## config.mk

```make
export PLATFORM = ihp-sg13g2
export DESIGN_NAME = tinytpu_serial_host
export DESIGN_NICKNAME = d
export VERILOG_FILES = /design/src/rtl/tinytpu_serial_host.sv
export SDC_FILE = /design/constraint.sdc
export NUM_CORES = 1
export LEC_CHECK = 0
export BUFFER_PORTS_ARGS = -buffer_cell sg13g2_buf_2
export CORE_MARGIN = 22
export CORE_UTILIZATION = 40
export CTS_CLUSTER_DIAMETER = 80
export DETAILED_ROUTE_END_ITERATION = 16
export GPL_TIMING_DRIVEN = 0
export PLACE_DENSITY = 0.64
export SLEW_MARGIN = 25
export SYNTH_ARGS = -nofsm -noshare
export SYNTH_HDL_FRONTEND = slang
export SYNTH_SLANG_ARGS = --single-unit
```

## constraint.sdc

```tcl
create_clock -name clk -period 1.1 [get_ports clk]
set_input_delay 0 -clock clk [delete_from_list [all_inputs] [get_ports clk]]
set_output_delay 0 -clock clk [all_outputs]
set_load 0.05 [all_outputs]
```

## src/rtl/tinytpu_serial_host.sv

```systemverilog
// Host side of the tinytpu bit-serial link: serialises two operand matrices,
// pulses init, then deserialises the returned result matrix.
module tinytpu_serial_host #(
    parameter int D_W     = 8,
    parameter int N       = 2,
    parameter int OUT_W   = 17,
    parameter int TIMEOUT = 1024
) (
    input  logic                   clk,
    input  logic                   rst,
    input  logic                   start,
    input  logic [N*N*D_W-1:0]     x_mat,
    input  logic [N*N*D_W-1:0]     y_mat,
    output logic                   busy,
    output logic                   done,
    output logic                   err_timeout,
    output logic [N*N*OUT_W-1:0]   z_mat,
    output logic                   data_in_x,
    output logic                   data_in_y,
    output logic                   load_en,
    output logic                   init,
    input  logic                   data_out_z,
    input  logic                   tx_ready
);

    localparam int L   = N * N * D_W;
    localparam int R   = N * N * OUT_W;
    localparam int LCW = (L > 1) ? $clog2(L) : 1;
    localparam int RCW = (R > 1) ? $clog2(R) : 1;
    localparam int SCW = $clog2(TIMEOUT + 1);

    typedef enum logic [2:0] {IDLE, LOAD, INIT, WAIT, RECV, DONE} state_t;

    state_t           state;
    logic [LCW-1:0]   bit_cnt;
    logic [RCW-1:0]   rx_cnt;
    logic [SCW-1:0]   stall_cnt;
    logic [L-1:0]     x_sh, y_sh;
    logic [L-1:0]     x_ser, y_ser;
    logic [R-1:0]     rx_sh;
    logic [R-1:0]     rx_next;
    logic [R-1:0]     z_next;

    // Element order is reversed so the shift registers always emit their MSB;
    // bits within an element already sit MSB first.
    for (genvar e = 0; e < N * N; e++) begin : g_elem
        assign x_ser[(N*N-1-e)*D_W +: D_W]     = x_mat[e*D_W +: D_W];
        assign y_ser[(N*N-1-e)*D_W +: D_W]     = y_mat[e*D_W +: D_W];
        assign z_next[e*OUT_W +: OUT_W]        = rx_next[(N*N-1-e)*OUT_W +: OUT_W];
    end

    assign rx_next = {rx_sh[R-2:0], data_out_z};

    always_ff @(posedge clk) begin
        if (state == IDLE && start) begin
            x_sh <= {x_ser[L-2:0], 1'b0};
            y_sh <= {y_ser[L-2:0], 1'b0};
        end else if (state == LOAD) begin
            x_sh <= {x_sh[L-2:0], 1'b0};
            y_sh <= {y_sh[L-2:0], 1'b0};
        end
        if ((state == WAIT || state == RECV) && tx_ready) begin
            rx_sh <= rx_next;
        end
    end

    always_ff @(posedge clk) begin
        if (rst) begin
            state       <= IDLE;
            busy        <= 1'b0;
            done        <= 1'b0;
            err_timeout <= 1'b0;
            z_mat       <= '0;
            data_in_x   <= 1'b0;
            data_in_y   <= 1'b0;
            load_en     <= 1'b0;
            init        <= 1'b0;
            bit_cnt     <= '0;
            rx_cnt      <= '0;
            stall_cnt   <= '0;
        end else begin
            done        <= 1'b0;
            err_timeout <= 1'b0;
            init        <= 1'b0;
            case (state)
                IDLE: begin
                    if (start) begin
                        state     <= LOAD;
                        busy      <= 1'b1;
                        load_en   <= 1'b1;
                        data_in_x <= x_ser[L-1];
                        data_in_y <= y_ser[L-1];
                        bit_cnt   <= '0;
                    end
                end
                LOAD: begin
                    if (bit_cnt == LCW'(L - 1)) begin
                        state     <= INIT;
                        load_en   <= 1'b0;
                        data_in_x <= 1'b0;
                        data_in_y <= 1'b0;
                        init      <= 1'b1;
                    end else begin
                        data_in_x <= x_sh[L-1];
                        data_in_y <= y_sh[L-1];
                        bit_cnt   <= bit_cnt + 1'b1;
                    end
                end
                INIT: begin
                    state     <= WAIT;
                    rx_cnt    <= '0;
                    stall_cnt <= '0;
                end
                WAIT, RECV: begin
                    if (tx_ready) begin
                        stall_cnt <= '0;
                        if (rx_cnt == RCW'(R - 1)) begin
                            state <= DONE;
                            z_mat <= z_next;
                            done  <= 1'b1;
                            busy  <= 1'b0;
                        end else begin
                            state  <= RECV;
                            rx_cnt <= rx_cnt + 1'b1;
                        end
                    end else if (stall_cnt == SCW'(TIMEOUT - 1)) begin
                        // Abandon the transaction; z_mat keeps the last good result.
                        state       <= IDLE;
                        err_timeout <= 1'b1;
                        busy        <= 1'b0;
                    end else begin
                        stall_cnt <= stall_cnt + 1'b1;
                    end
                end
                DONE: begin
                    state <= IDLE;
                end
                default: begin
                    state <= IDLE;
                end
            endcase
        end
    end

endmodule
```

== Word-level counts from Yosys, hierarchy flattened ==
Index checks and enable logic that the tools add are counted.
Word-level totals
  flip-flop bits (word level): 230
  bits of input ports: 69
  output and inout bits: 75
  logic and storage cells: 91
Cells by class
  add/sub/neg operators: 3
  eq/ne operators: 15
  mux-type cells: 35
  bitwise gates (word level): 3
  reduce and logical (&&, ||, !) cells: 20
Operator list (number)
  two-way mux 32 bit: 4
  two-way mux 11 bit: 2
  one-hot mux 11 bit (2 select lines): 1
  AND reduction 3 bit: 5
  two-way mux 7 bit: 2
  one-hot mux 7 bit (2 select lines): 1
  two-way mux 1 bit: 13
  two-way mux 3 bit: 4
  one-hot mux 3 bit (4 select lines): 1
  adder 11 x 1 -> 11 bit, second input constant: 1
  == test 11 x 10 -> 1 bit, second input constant: 1
  two-way mux 5 bit: 2
  one-hot mux 5 bit (2 select lines): 1
  inequality test 3 bit, second input constant: 3
  inequality test 2 bit, second input constant: 4
  one-hot mux 1 bit (2 select lines): 4
  nonzero test 2 bit: 4
  adder 7 x 1 -> 7 bit, second input constant: 1
  == test 7 bit, second input constant: 1
  == test 3 x 2 -> 1 bit, second input constant: 2
  OR reduction 3 bit: 2
  adder 5 x 1 -> 5 bit, second input constant: 1
  == test 5 bit, second input constant: 1
  AND reduction 2 bit: 2
  other kinds (9): 13

== Logic depth before layout (Yosys ltp) ==
Gate-level depths: netlist of the first run.
  depth in word-level cells: 4
  mapped depth: 10
  gate-level depth less buffers: 5

== Worst setup path after synthesis of the first run ==
OpenSTA, ideal clock, no wires.
  path kind: reg2reg
  start: reg state[1]
  end: reg z_mat[34]
  library setup time: 0.132 ns
  data arrival time: 0.972 ns
  required time: 0.968 ns
  setup slack: -0.004 ns
  cell stages (with the launch flop): 10
  path buffers: 4
  clock period less this slack: 1.104 ns
  cell sequence: dfrbpq_1 > nor2b_2 > a22oi_1 > buf_4 > nand2b_1 > buf_8 > buf_16 > buf_16 > nand2_2 > a21oi_2
Between the ends
  cells in the longest elaborated chain, start to end: 3
  elaborated cells on any way between the ends: 4
  classes of those cells: 2 x eq/ne; 2 x reduce/logical
RTL lines
  start, declared: line 34  | state_t state;
  start signal, assigned: line 69  | state <= IDLE;
  start signal, assigned: line 88  | state <= LOAD;
  start signal, assigned: line 98  | state <= INIT;
  == test 3 x 2 -> 1 bit or == test 3 bit (tied branches): line 85  | case (state)
  OR reduction 2 bit (*): line 85
  AND reduction 3 bit (no source line) (*)
  end signal, assigned: line 119  | z_mat <= z_next;
  end, declared: line 17  | output logic [N*N*OUT_W-1:0] z_mat,
Every way passes the cells marked *; elsewhere a longest branch is shown, timed or not.
A chain may end at the register's enable or synchronous reset.

== Worst setup path in the final report of the first run ==
  start: reg state[2]
  end: reg rx_cnt[4]
Between the ends
  cells in the longest elaborated chain, start to end: 4
  elaborated cells on any way between the ends: 9
  classes of those cells: 5 x eq/ne; 1 x mux; 3 x reduce/logical
RTL lines
  == test 3 x 2 -> 1 bit or == test 3 bit (tied branches): line 85
  OR reduction 2 bit: line 85
  inequality test 2 bit (no source line) or nonzero test 2 bit (tied branches)
  AND reduction 3 bit (no source line)
  end signal, assigned: line 124  | rx_cnt <= rx_cnt + 1'b1;
  end, declared: line 36  | logic [RCW-1:0] rx_cnt;
Several ways; a longest one is shown, not always the timed one.

==> results of run 1 <==
-- worst max-delay path, cell delays in order, from the launching register on --
cell and delay [ns]:
dfrbpq_2 0.20, buf_8 0.08, buf_16 0.07, and2_1 0.08, a22oi_1 0.07, buf_4 0.11, buf_2 0.08, buf_8 0.07
o21ai_1 0.12, buf_8 0.12, buf_1 0.09, a21oi_2 0.07, nand2b_1 0.09
-- final cells by class --
cell class,instances,share of cell area [%]
sequential,230,38.8
multi-input combinational,624,24.5
timing repair buffer,337,18.6
buffer,64,6.26
tie,230,5.74
clock buffer,41,5.72
inverter,13,0.243
clock inverter,5,0.125
-- power breakdown --
part	internal [mW]	switching [mW]	total [mW]
Clock	4.84	2.56	7.40
Sequential	13.2	0.556	13.7
Combinational	5.00	3.18	8.17
Total	23.0	6.29	29.3
-- repair_timing --
action,in CTS,in global routing
hold endpoints to repair,70,0
endpoints found under the setup margin,230,228
pin swaps,58,52
gates resized for setup,310,159
hold buffers,64,0
setup buffers,49,28
-- through the flow --
step / area [um2] / hold WS (ns) / instances
after floorplan: 20600 / 0.106 / 1166
after global placement: 21900 / 0.185 / 1308
after detailed placement: 22300 / 0.188 / 1364
after CTS: 28000 / 0.0114 / 1520
after global routing: 29100 / 0.0145 / 1544
final: 29100 / 0.0299 / 1544
-- path summary, 6_finish.rpt --
kind / to / depth (start not counted) / slack (ns)
setup / recovery: rx_cnt[4] / 12 / -0.26
hold / removal: data_in_x / 4 / 0.03
setup reg to reg: rx_cnt[4] / 12 / -0.26
hold reg to reg: y_sh[27] / 2 / 0.28
-- layer usage --
metal	part of all wire [%]	vias to the layer above	routed length, um	track usage, %
Metal1	-	4388	-	-
Metal2	57	3657	22800	19.1
Metal4	1.8	0	703	0.0698
Metal5	0	-	0	0
Metal3	41	118	16300	11.4
-- cell usage in the layout (no fill, tap or decap), types with 3 or more instances in the layout --
cell type and count:
buf_2 165, nand2_1 97, buf_16 104, a21oi_2 50, mux2_1 74, nor2b_1 3, a21o_1 7, dfrbpq_1 219
o21ai_1 11, nor4_2 6, nor3_1 6, nand4_1 8, inv_1 15, nand2b_1 8, nand3b_1 4, a21oi_1 42
and2_1 10, buf_1 53, and4_1 4, nor2_1 8, nor2_2 9, nand2_2 170, buf_8 49, nand3_1 16
xor2_1 3, a22oi_1 68, nor3_2 8, dfrbpq_2 11, dlygate4sd3_1 64, tiehi 230, buf_4 7
-- flip-flops by register name (all words and copies together) (netlist names) --
register     flops
init             1
bit_cnt          5
load_en          1
err_timeout      1
done             1
y_sh            31
x_sh            31
z_mat           68
stall_cnt       11
busy             1
data_in_y        1
data_in_x        1
rx_cnt           7
state            3
rx_sh           67
-- cells by family (layout without fill, tap and decap cells) --
logic type             Yosys count  count (layout)  synth area share [%]
AND/OR/NAND/NOR                369             369                  16.2
flip-flops                     230             230                  59.5
AO/OA/AOI/OAI                  178             178                  9.90
buffers and inverters           82             460                  7.06
multiplexers                    74              74                  7.09
XOR/XNOR                         3               3                 0.230
other                            1             230                0.0383
==> impl_metrics.csv, run 1 <==
group,metric,value,unit
sta,hold_viol_final,0,
yosys,dominantRegCellSynth,"dfrbpq_1",
yosys,synth.top_cells.by_count,"nand2_1 (238), dfrbpq_1 (230), mux2_1 (74), a21oi_1 (71), a22oi_1 (68)",
detailed_routing,drc,0,
setup_path,arrival_time_of_the_worst_setup_path,1.54,ns
global_route,via_count_of_the_first_global_routing_pass,8771,
clock_network,clock_tree.buffer_depth,3,
floorplanning,floorplan.io_pins,144,
global_route,globalRouteOverflowTotal,0,
sta,grt_setup_unrepaired,"true",
setup_path,crit_path_required_time,1.28,ns
setup_path,cp-start-kind,"register",
floorplanning,core_region_area,46800,um2
sta,setup_viol_count_final,223,
detailed_routing,detail-route-antenna-nets,0,
place,detailed_place_hpwl,27.4,mm
detailed_routing,via_per_inst,5.29,
cells_and_area,multi_input_comb_area,7130,um2
floorplanning,number_of_well_taps,0,
floorplanning,die-height,262,um
floorplanning,initial_util,40.5,%
place,globalplace.congestion,0.501,
floorplanning,rows,57,
place,dp_worst_setup_slack,-0.912,ns
place,io_buffer_count,142,
outcome,outcome,"finished, violations left",
clock_network,path_clk_slew,0.02,ns
floorplanning,die_w,262,um
global_route,grt_antenna_before_repair,0,
sta,timing.final.ws_setup,-0.261,ns
outcome,failed_checks,"setup timing",
yosys,netlist-cell-type-count,36,
global_route,overall_global_routing_usage,7.43,%
setup_path,worstPathMaxFanout,7,
cells_and_area,ff_latch_area,11300,um2
clock_network,cts.htree.levels,3,
sta,finalClockSkew,0.00873,ns
power,power_per_cell_area,1010,nW/um2
yosys,synthDominantCellAreaShare,59.5,%
power,ir_worst_vdd,11.8,mV
flow_run,cap_viol_max_count,0,
detailed_routing,detailroute.via_count,8163,
setup_path,timing.rr.start,"state[2]",
yosys,syn_inst,937,
cells_and_area,fin_util,62.1,%
clock_network,clock_sinks,230,
yosys,synth-warning-count,1,
clock_network,cts_buffer_count,39,
detailed_routing,wire_per_inst,25.8,um
clock_network,tritoncts,"done",
cells_and_area,syn2layout_area_growth,53.5,%
setup_path,timing.critical_path.to_type,"register",
cells_and_area,number_of_filler_cells_placed_in_the_layout,2204,
sta,maxSlewViolCount,0,
setup_path,critPathKind,"reg2reg",
min_path,hold_path_class,"in2reg",
power,total_power,29.3,mW
setup_path,startpoint,"state[2]",
cells_and_area,final_layout_size_suffix_gt1_share,38.0,%
sta,relSlewSlack,90.0,%
sta,finalCritPeriodShare,124,%
sta,worst_slew_pin_slew,0.250,ns
yosys,synth-seq-cells,230,
yosys,synthTopCellsByArea,"dfrbpq_1 (59%), nand2_1 (9.1%), mux2_1 (7.1%)",
global_route,grt_max_degree,9,
yosys,post_synth_instance_area,19000,um2
sta,setup_total_neg_slack,-30.27,ns
yosys,synth-seq-area-share,59.5,%
sta,fin_crit,1.36,ns
cells_and_area,finish.net_count,1608,
sta,number_of_max_fanout_violations_in_the_final_report,0,
detailed_routing,dr.pass1.iters,4,
clock_network,worst_skew_pair_latency,0.29,ns
power,power.leakage,1410,nW
min_path,min-delay-start,"x_mat[7]",
floorplanning,die_area,68500,um2
yosys,yosysTopAreaCell,"dfrbpq_1",
yosys,post_synth.cell_area_avg,20.2,um2
detailed_routing,routed_wirelength,39.8,mm
clock_network,cts-root-buf,"buf_8",
cells_and_area,insertedDiodeCount,0,
global_route,grt_pass1_wl,60.1,mm
sta,timing.fmax,735,MHz
detailed_routing,first_iter_violations,418,
yosys,most_frequent_cell_after_synthesis,"nand2_1",
No activity file was read; power rests on OpenSTA's default activity.
==> run 2: changes to the inputs <==
--- a/constraint.sdc
+++ b/constraint.sdc
@@ -3,2 +3,2 @@
 set_output_delay 0 -clock clk [all_outputs]
-set_load 0.05 [all_outputs]
+set_load 0.01 [all_outputs]
==> run 2 against run 1 <==
Effect of this change: the flow still finishes with violations (setup timing); total power decreased by 1.3%; utilization increased by 0.054 points; sequential share of layout area about the same; via count is 0.13% lower; non-clock buffer count is 9 higher; die area unchanged; critical endpoint is now z_mat[41]; largest power group unchanged; highest routed layer unchanged.
==> impl_metrics.csv, run 2 (synthesized netlist as in run 1, its figures left out) <==
group,metric,value,unit
outcome,outcome,"finished, violations left",
outcome,failed_checks,"setup timing",
power,power.leakage,1410,nW
floorplanning,floorplan.io_pins,144,
sta,setup_viol_count_final,219,
floorplanning,number_of_well_taps,0,
min_path,hold_path_class,"in2reg",
setup_path,timing.rr.start,"state[2]",
setup_path,critical_path.endpoint,"z_mat[41]",
flow_run,cap_viol_max_count,0,
sta,finalClockSkew,0.00681,ns
power,power_frac_comb,27.0,%
detailed_routing,routed_wirelength,40.0,mm
cells_and_area,largest_register_ffs,68,
power,power_per_cell_area,993,nW/um2
setup_path,timing.critical_path.to_type,"register",
setup_path,arrival_time_of_the_worst_setup_path,1.46,ns
detailed_routing,wire_per_inst,25.7,um
power,switching_share,20.9,%
cells_and_area,post-route-cell-area,29100,um2
floorplanning,die_w,262,um
place,globalplace.congestion,0.502,
sta,setup_total_neg_slack,-24.32,ns
global_route,grt_pass1_wl,59.3,mm
floorplanning,rows,57,
sta,timing.fmax,765,MHz
cells_and_area,layout_top_registers,"z_mat x68, rx_sh x67",
detailed_routing,via_per_inst,5.25,
power,total_power,28.9,mW
power,clk_network_pwr_share,25.7,%
detailed_routing,first_iter_violations,376,
setup_path,timing.critical_path.mode_cell,"buf_16",
detailed_routing,drc,0,
cells_and_area,final-instance-count-excl-fill,1554,
clock_network,path_clk_slew,0.03,ns
sta,timing.final.ws_setup,-0.207,ns
place,dpl.cell_count,1364,
cells_and_area,largest-register,"z_mat",
detailed_routing,detail-route-antenna-nets,0,
cells_and_area,syn2layout_area_growth,53.7,%
global_route,globalRouteOverflowTotal,0,
power,cellInternalPower,22.9,mW
sta,worst_slew_pin_slew,0.284,ns
place,io_buffer_count,142,
sta,grt_setup_unrepaired,"true",
setup_path,worstPathMaxFanout,8,
setup_path,ff2ff_path_depth,12,
setup_path,critPathKind,"reg2reg",
setup_path,cp-start-kind,"register",
cells_and_area,final_layout_size_suffix_gt1_share,35.6,%
power,netSwitchingPower,6.04,mW
clock_network,worst_skew_pair_latency,0.29,ns
setup_path,r2r_end,"z_mat[41]",
clock_network,clock_sinks,230,
sta,number_of_max_fanout_violations_in_the_final_report,0,
clock_network,cts-root-buf,"buf_8",
detailed_routing,detailroute.via_count,8152,
place,detailed_place_hpwl,27.4,mm
cells_and_area,insertedDiodeCount,0,
cells_and_area,final_common_cell,"tiehi",
floorplanning,core_region_area,46800,um2
setup_path,cpPeakStageDelay,0.19,ns
sta,maxSlewViolCount,0,
clock_network,cts.htree.levels,3,
cells_and_area,fin_util,62.2,%
global_route,overall_global_routing_usage,7.35,%
detailed_routing,dr.pass1.iters,4,
floorplanning,die_area,68500,um2
cells_and_area,number_of_filler_cells_placed_in_the_layout,2195,
sta,relSlewSlack,88.7,%
global_route,via_count_of_the_first_global_routing_pass,8623,
global_route,grt_max_degree,9,
global_route,grt_antenna_before_repair,0,
clock_network,cts_buffer_count,39,
sta,fin_crit,1.31,ns
cells_and_area,finish.net_count,1617,
power,sequentialPowerShare,47.2,%
floorplanning,die-height,262,um
setup_path,crit_path_required_time,1.25,ns
cells_and_area,final_cell_mix,"tiehi (230), dfrbpq_1 (221), buf_2 (165)",
place,post_dp_cell_area,22300,um2
floorplanning,initial_util,40.5,%
setup_path,startpoint,"state[2]",
setup_path,reg2reg_setup_slack,-0.21,ns
clock_network,tritoncts,"done",
setup_path,slowest_stage,"dfrbpq_2",
clock_network,clock_tree.buffer_depth,3,
sta,finalCritPeriodShare,119,%
sta,hold_viol_final,0,
setup_path,cp_cell_sequence,"buf_8 -> buf_16 -> and2_1 -> a22oi_1 -> buf_4 -> nand2b_1 -> buf_8 -> buf_16 -> buf_16 -> buf_16 -> nand2_2 -> a21oi_2",
power,ir_worst_vdd,16.5,mV
run 2: cell types whose count changed in the layout (fill, tap and decap cells not counted), moves of 5 or more:
| cell | before | now |
|---|---|---|
| a21oi_1 | 42 | 37 |
| a21oi_2 | 50 | 55 |
| buf_1 | 53 | 62 |
| nand2_1 | 97 | 136 |
| nand2_2 | 170 | 131 |
run 2: stage by stage:
| step | hold WS [ns] | worst slack, ns |
|---|---|---|
| final | 0.0362 | -0.207 |
| after global routing | 0.0217 | -0.276 |
| after CTS | 0.0107 | -0.182 |
| after detailed placement | 0.188 | -0.907 |
| after global placement | 0.186 | -0.135 |
| after floorplan | 0.106 | 0.00283 |
run 2: timing repair:
action,4_1_cts,5_1_grt
pin swaps,68,67
resized for setup,250,178
setup buffers,45,37
hold buffers,65,1
gates cloned,0,0
endpoints found under the hold margin,70,1
endpoints found under the setup margin,230,228
run 2: final cells by class:
type	count	area [um2]	area share, %
Sequential cell	230	11300	38.8
Multi-Input combinational cell	624	7040	24.2
Timing Repair Buffer	345	5450	18.7
Buffer	65	1890	6.50
Clock buffer	42	1690	5.79
Tie cell	230	1670	5.73
Inverter	13	70.8	0.243
Clock inverter	5	30.8	0.106
run 2: worst min-delay path by stage:
stage	from	endpoint	cells after the start
6_report	rst	stall_cnt[7]	5
5_1_grt	rst	stall_cnt[7]	5
4_1_cts	y_mat[7]	data_in_y	4
3_5_place_dp	y_mat[17]	y_sh[10]	3
3_3_place_gp	y_mat[23]	y_sh[16]	3
2_1_floorplan	data_out_z	z_mat[51]	2
run 2: power by group through the flow:
stage | clock network (mW) | registers, mW | logic (mW)
CTS | 7.55 | 13.6 | 5.60
floorplan | 0 | 13.6 | 2.86
global placement | 0 | 13.6 | 3.61
finish | 7.44 | 13.7 | 7.82
global route | 7.85 | 13.8 | 8.31
detailed placement | 0 | 13.7 | 3.94
run 2: metal layers:
metal	track usage (%)	up-vias	wire length, um
Metal5	0	-	0
Metal4	0.305	0	1140
Metal3	11.1	131	16200
Metal2	18.9	3630	22700
Metal1	-	4391	-
run 2: worst max-delay path: cells and delay by family (launching register included):
family,cells,cell delay [ns]
and+or+nand+nor,3,0.21
AOI/OAI and AO/OA,2,0.16
buffers and inverters,7,0.61
DFF,1,0.19
==> run 3: changes to the inputs <==
Settings changed: REMOVE_ABC_BUFFERS set to 1, TNS_END_PERCENT set to 10.
==> run 3 against run 2 <==
Effect of this change: the run still ends with setup timing unresolved; highest routed layer unchanged; clock skew is 0.0017 ns higher; sequential share of layout area is 4.6 points higher; combinational power is 37% lower; largest power group unchanged; critical path type unchanged; cell area is 11% lower.
==> impl_metrics.csv, run 3 (synthesized netlist as in run 1, its figures left out) <==
group,metric,value,unit
outcome,outcome,"finished, violations left",
outcome,failed_checks,"setup timing",
clock_network,cts-root-buf,"buf_8",
detailed_routing,route.metal3.wl,14.7,mm
setup_path,crit_path_required_time,1.26,ns
detailed_routing,routed_wirelength,37.4,mm
sta,finalClockSkew,0.00856,ns
power,power_per_cell_area,1000,nW/um2
detailed_routing,detailroute.via_count,7824,
power,cellInternalPower,20.7,mW
floorplanning,floorplan.io_pins,144,
cells_and_area,post-route-cell-area,26000,um2
cells_and_area,largest-register,"z_mat",
detailed_routing,detail-route-antenna-nets,0,
floorplanning,die-height,262,um
cells_and_area,syn2layout_area_growth,37.1,%
clock_network,path_clk_slew,0.02,ns
setup_path,r2r_end,"z_mat[50]",
clock_network,tritoncts,"done",
setup_path,critical_path.endpoint,"z_mat[50]",
cells_and_area,layout_top_registers,"z_mat x68, rx_sh x67",
setup_path,cp-start-kind,"register",
detailed_routing,metal4_length,969,um
detailed_routing,first_iter_violations,319,
floorplanning,die_w,262,um
floorplanning,initial_util,40.5,%
cells_and_area,final_common_cell,"tiehi",
detailed_routing,dr.pass1.iters,4,
cells_and_area,fin_util,55.5,%
min_path,hold_path_class,"in2reg",
setup_path,ff2ff_path_depth,13,
sta,worst_slew_pin_slew,0.348,ns
power,switching_share,20.8,%
setup_path,cp_cell_sequence,"buf_8 -> nor2b_2 -> a22oi_1 -> buf_8 -> buf_16 -> nand2b_2 -> buf_8 -> buf_16 -> buf_16 -> buf_16 -> buf_16 -> nand2_2 -> a21oi_2",
cells_and_area,ff_latch_area,11300,um2
sta,timing.fmax,689,MHz
global_route,grt_antenna_before_repair,0,
global_route,grt_pass1_wl,57.3,mm
place,io_buffer_count,143,
sta,maxSlewViolCount,0,
setup_path,startpoint,"state[1]",
power,power.leakage,1510,nW
clock_network,clock_tree.buffer_depth,3,
cells_and_area,finish.net_count,1535,
place,globalplace.congestion,0.496,
setup_path,slowest_stage,"dfrbpq_2",
power,clk_network_pwr_share,28.8,%
cells_and_area,final_layout_size_suffix_gt1_share,28.1,%
detailed_routing,drc,0,
sta,grt_setup_unrepaired,"true",
clock_network,cts.htree.levels,3,
global_route,overall_global_routing_usage,7.12,%
place,dp_worst_setup_slack,-1.52,ns
setup_path,cpPeakStageDelay,0.20,ns
sta,setup_viol_count_final,225,
sta,timing.final.ws_setup,-0.352,ns
power,sequentialPowerShare,52.3,%
power,netSwitchingPower,5.43,mW
cells_and_area,insertedDiodeCount,0,
flow_run,cap_viol_max_count,0,
global_route,globalRouteOverflowTotal,0,
cells_and_area,number_of_filler_cells_placed_in_the_layout,2428,
setup_path,timing.critical_path.to_type,"register",
setup_path,timing.rr.start,"state[1]",
detailed_routing,via_per_inst,5.32,
clock_network,worst_skew_pair_latency,0.29,ns
global_route,grt_max_degree,9,
floorplanning,number_of_well_taps,0,
setup_path,worstPathMaxFanout,8,
global_route,via_count_of_the_first_global_routing_pass,8186,
sta,hold_viol_final,0,
cells_and_area,final_cell_mix,"tiehi (230), dfrbpq_1 (227), nand2_1 (174)",
setup_path,reg2reg_setup_slack,-0.35,ns
clock_network,clock_sinks,230,
power,power_frac_comb,18.9,%
power,ir_worst_vdd,25.7,mV
sta,fin_crit,1.45,ns
floorplanning,rows,57,
floorplanning,die_area,68500,um2
floorplanning,core_region_area,46800,um2
setup_path,arrival_time_of_the_worst_setup_path,1.61,ns
place,post_dp_cell_area,21300,um2
sta,number_of_max_fanout_violations_in_the_final_report,0,
place,detailed_place_hpwl,26.7,mm
cells_and_area,largest_register_ffs,68,
sta,finalCritPeriodShare,132,%
detailed_routing,wl_metal2,21.7,mm
sta,relSlewSlack,86.1,%
setup_path,timing.critical_path.mode_cell,"buf_16",
cells_and_area,multi_input_comb_area,6680,um2
detailed_routing,wire_per_inst,25.4,um
clock_network,cts_buffer_count,39,
setup_path,critPathKind,"reg2reg",
[run 3: how the worst min path moves through the flow]
stage                     startpoint      endpoint  slack (ns)  depth (start not counted)
after detailed placement   y_mat[14]      y_sh[23]        0.19                          3
final                       y_mat[7]     data_in_y        0.05                          4
after CTS                   tx_ready  stall_cnt[3]       0.007                          4
after global routing        y_mat[7]     data_in_y        0.02                          4
after global placement    data_out_z     z_mat[51]        0.18                          3
after floorplan                  rst     z_mat[23]        0.05                          1
[run 3: repair_timing]
action / 4_1_cts / 5_1_grt
pin swaps: 34 / 21
resized for setup: 195 / 79
hold buffers: 65 / 1
setup buffers: 24 / 8
hold endpoints to repair: 66 / 1
setup endpoints to repair: 230 / 230
[run 3: final cells by class]
cell class	instances	area share [%]
timing repair buffer	328	17.6
inverter	13	0.272
clock buffer	43	6.58
tie	230	6.42
clock inverter	3	0.0698
multi-input combinational	624	25.7
sequential	230	43.4
[run 3: power by group through the flow]
stage          logic, mW  registers, mW  clock network, mW
6_report            4.94           13.7               7.51
2_1_floorplan       2.21           13.5                  0
3_5_place_dp        3.22           13.7                  0
3_3_place_gp        2.67           13.6                  0
4_1_cts             4.28           13.6               7.64
5_1_grt             5.37           13.7               7.96
[run 3: through the flow]
stage | TNS [ns] | hold WS, ns | cells | power (mW)
after floorplan | -513.27 | 0.0499 | 1097 | 15.8
after global placement | -885.07 | 0.184 | 1240 | 16.2
after detailed placement | -176.09 | 0.187 | 1330 | 16.9
after CTS | -38.55 | 0.00706 | 1463 | 25.5
after global routing | -57.41 | 0.0230 | 1471 | 27.1
final | -41.50 | 0.0458 | 1471 | 26.1
[run 3: worst max-delay path: cells and delay by family (launching register included)]
family          cells  cell delay (ns)
buf+inv             8             0.67
simple gates        3             0.26
flops               1             0.20
compound gates      2             0.18
[run 3: per-layer routing]
layer	vias up	GRT usage, %	part of all wire, %
Metal5	-	0	0
Metal4	0	0.305	2.6
Metal3	118	10.2	39
Metal2	3468	19.0	58
Metal1	4238	-	-
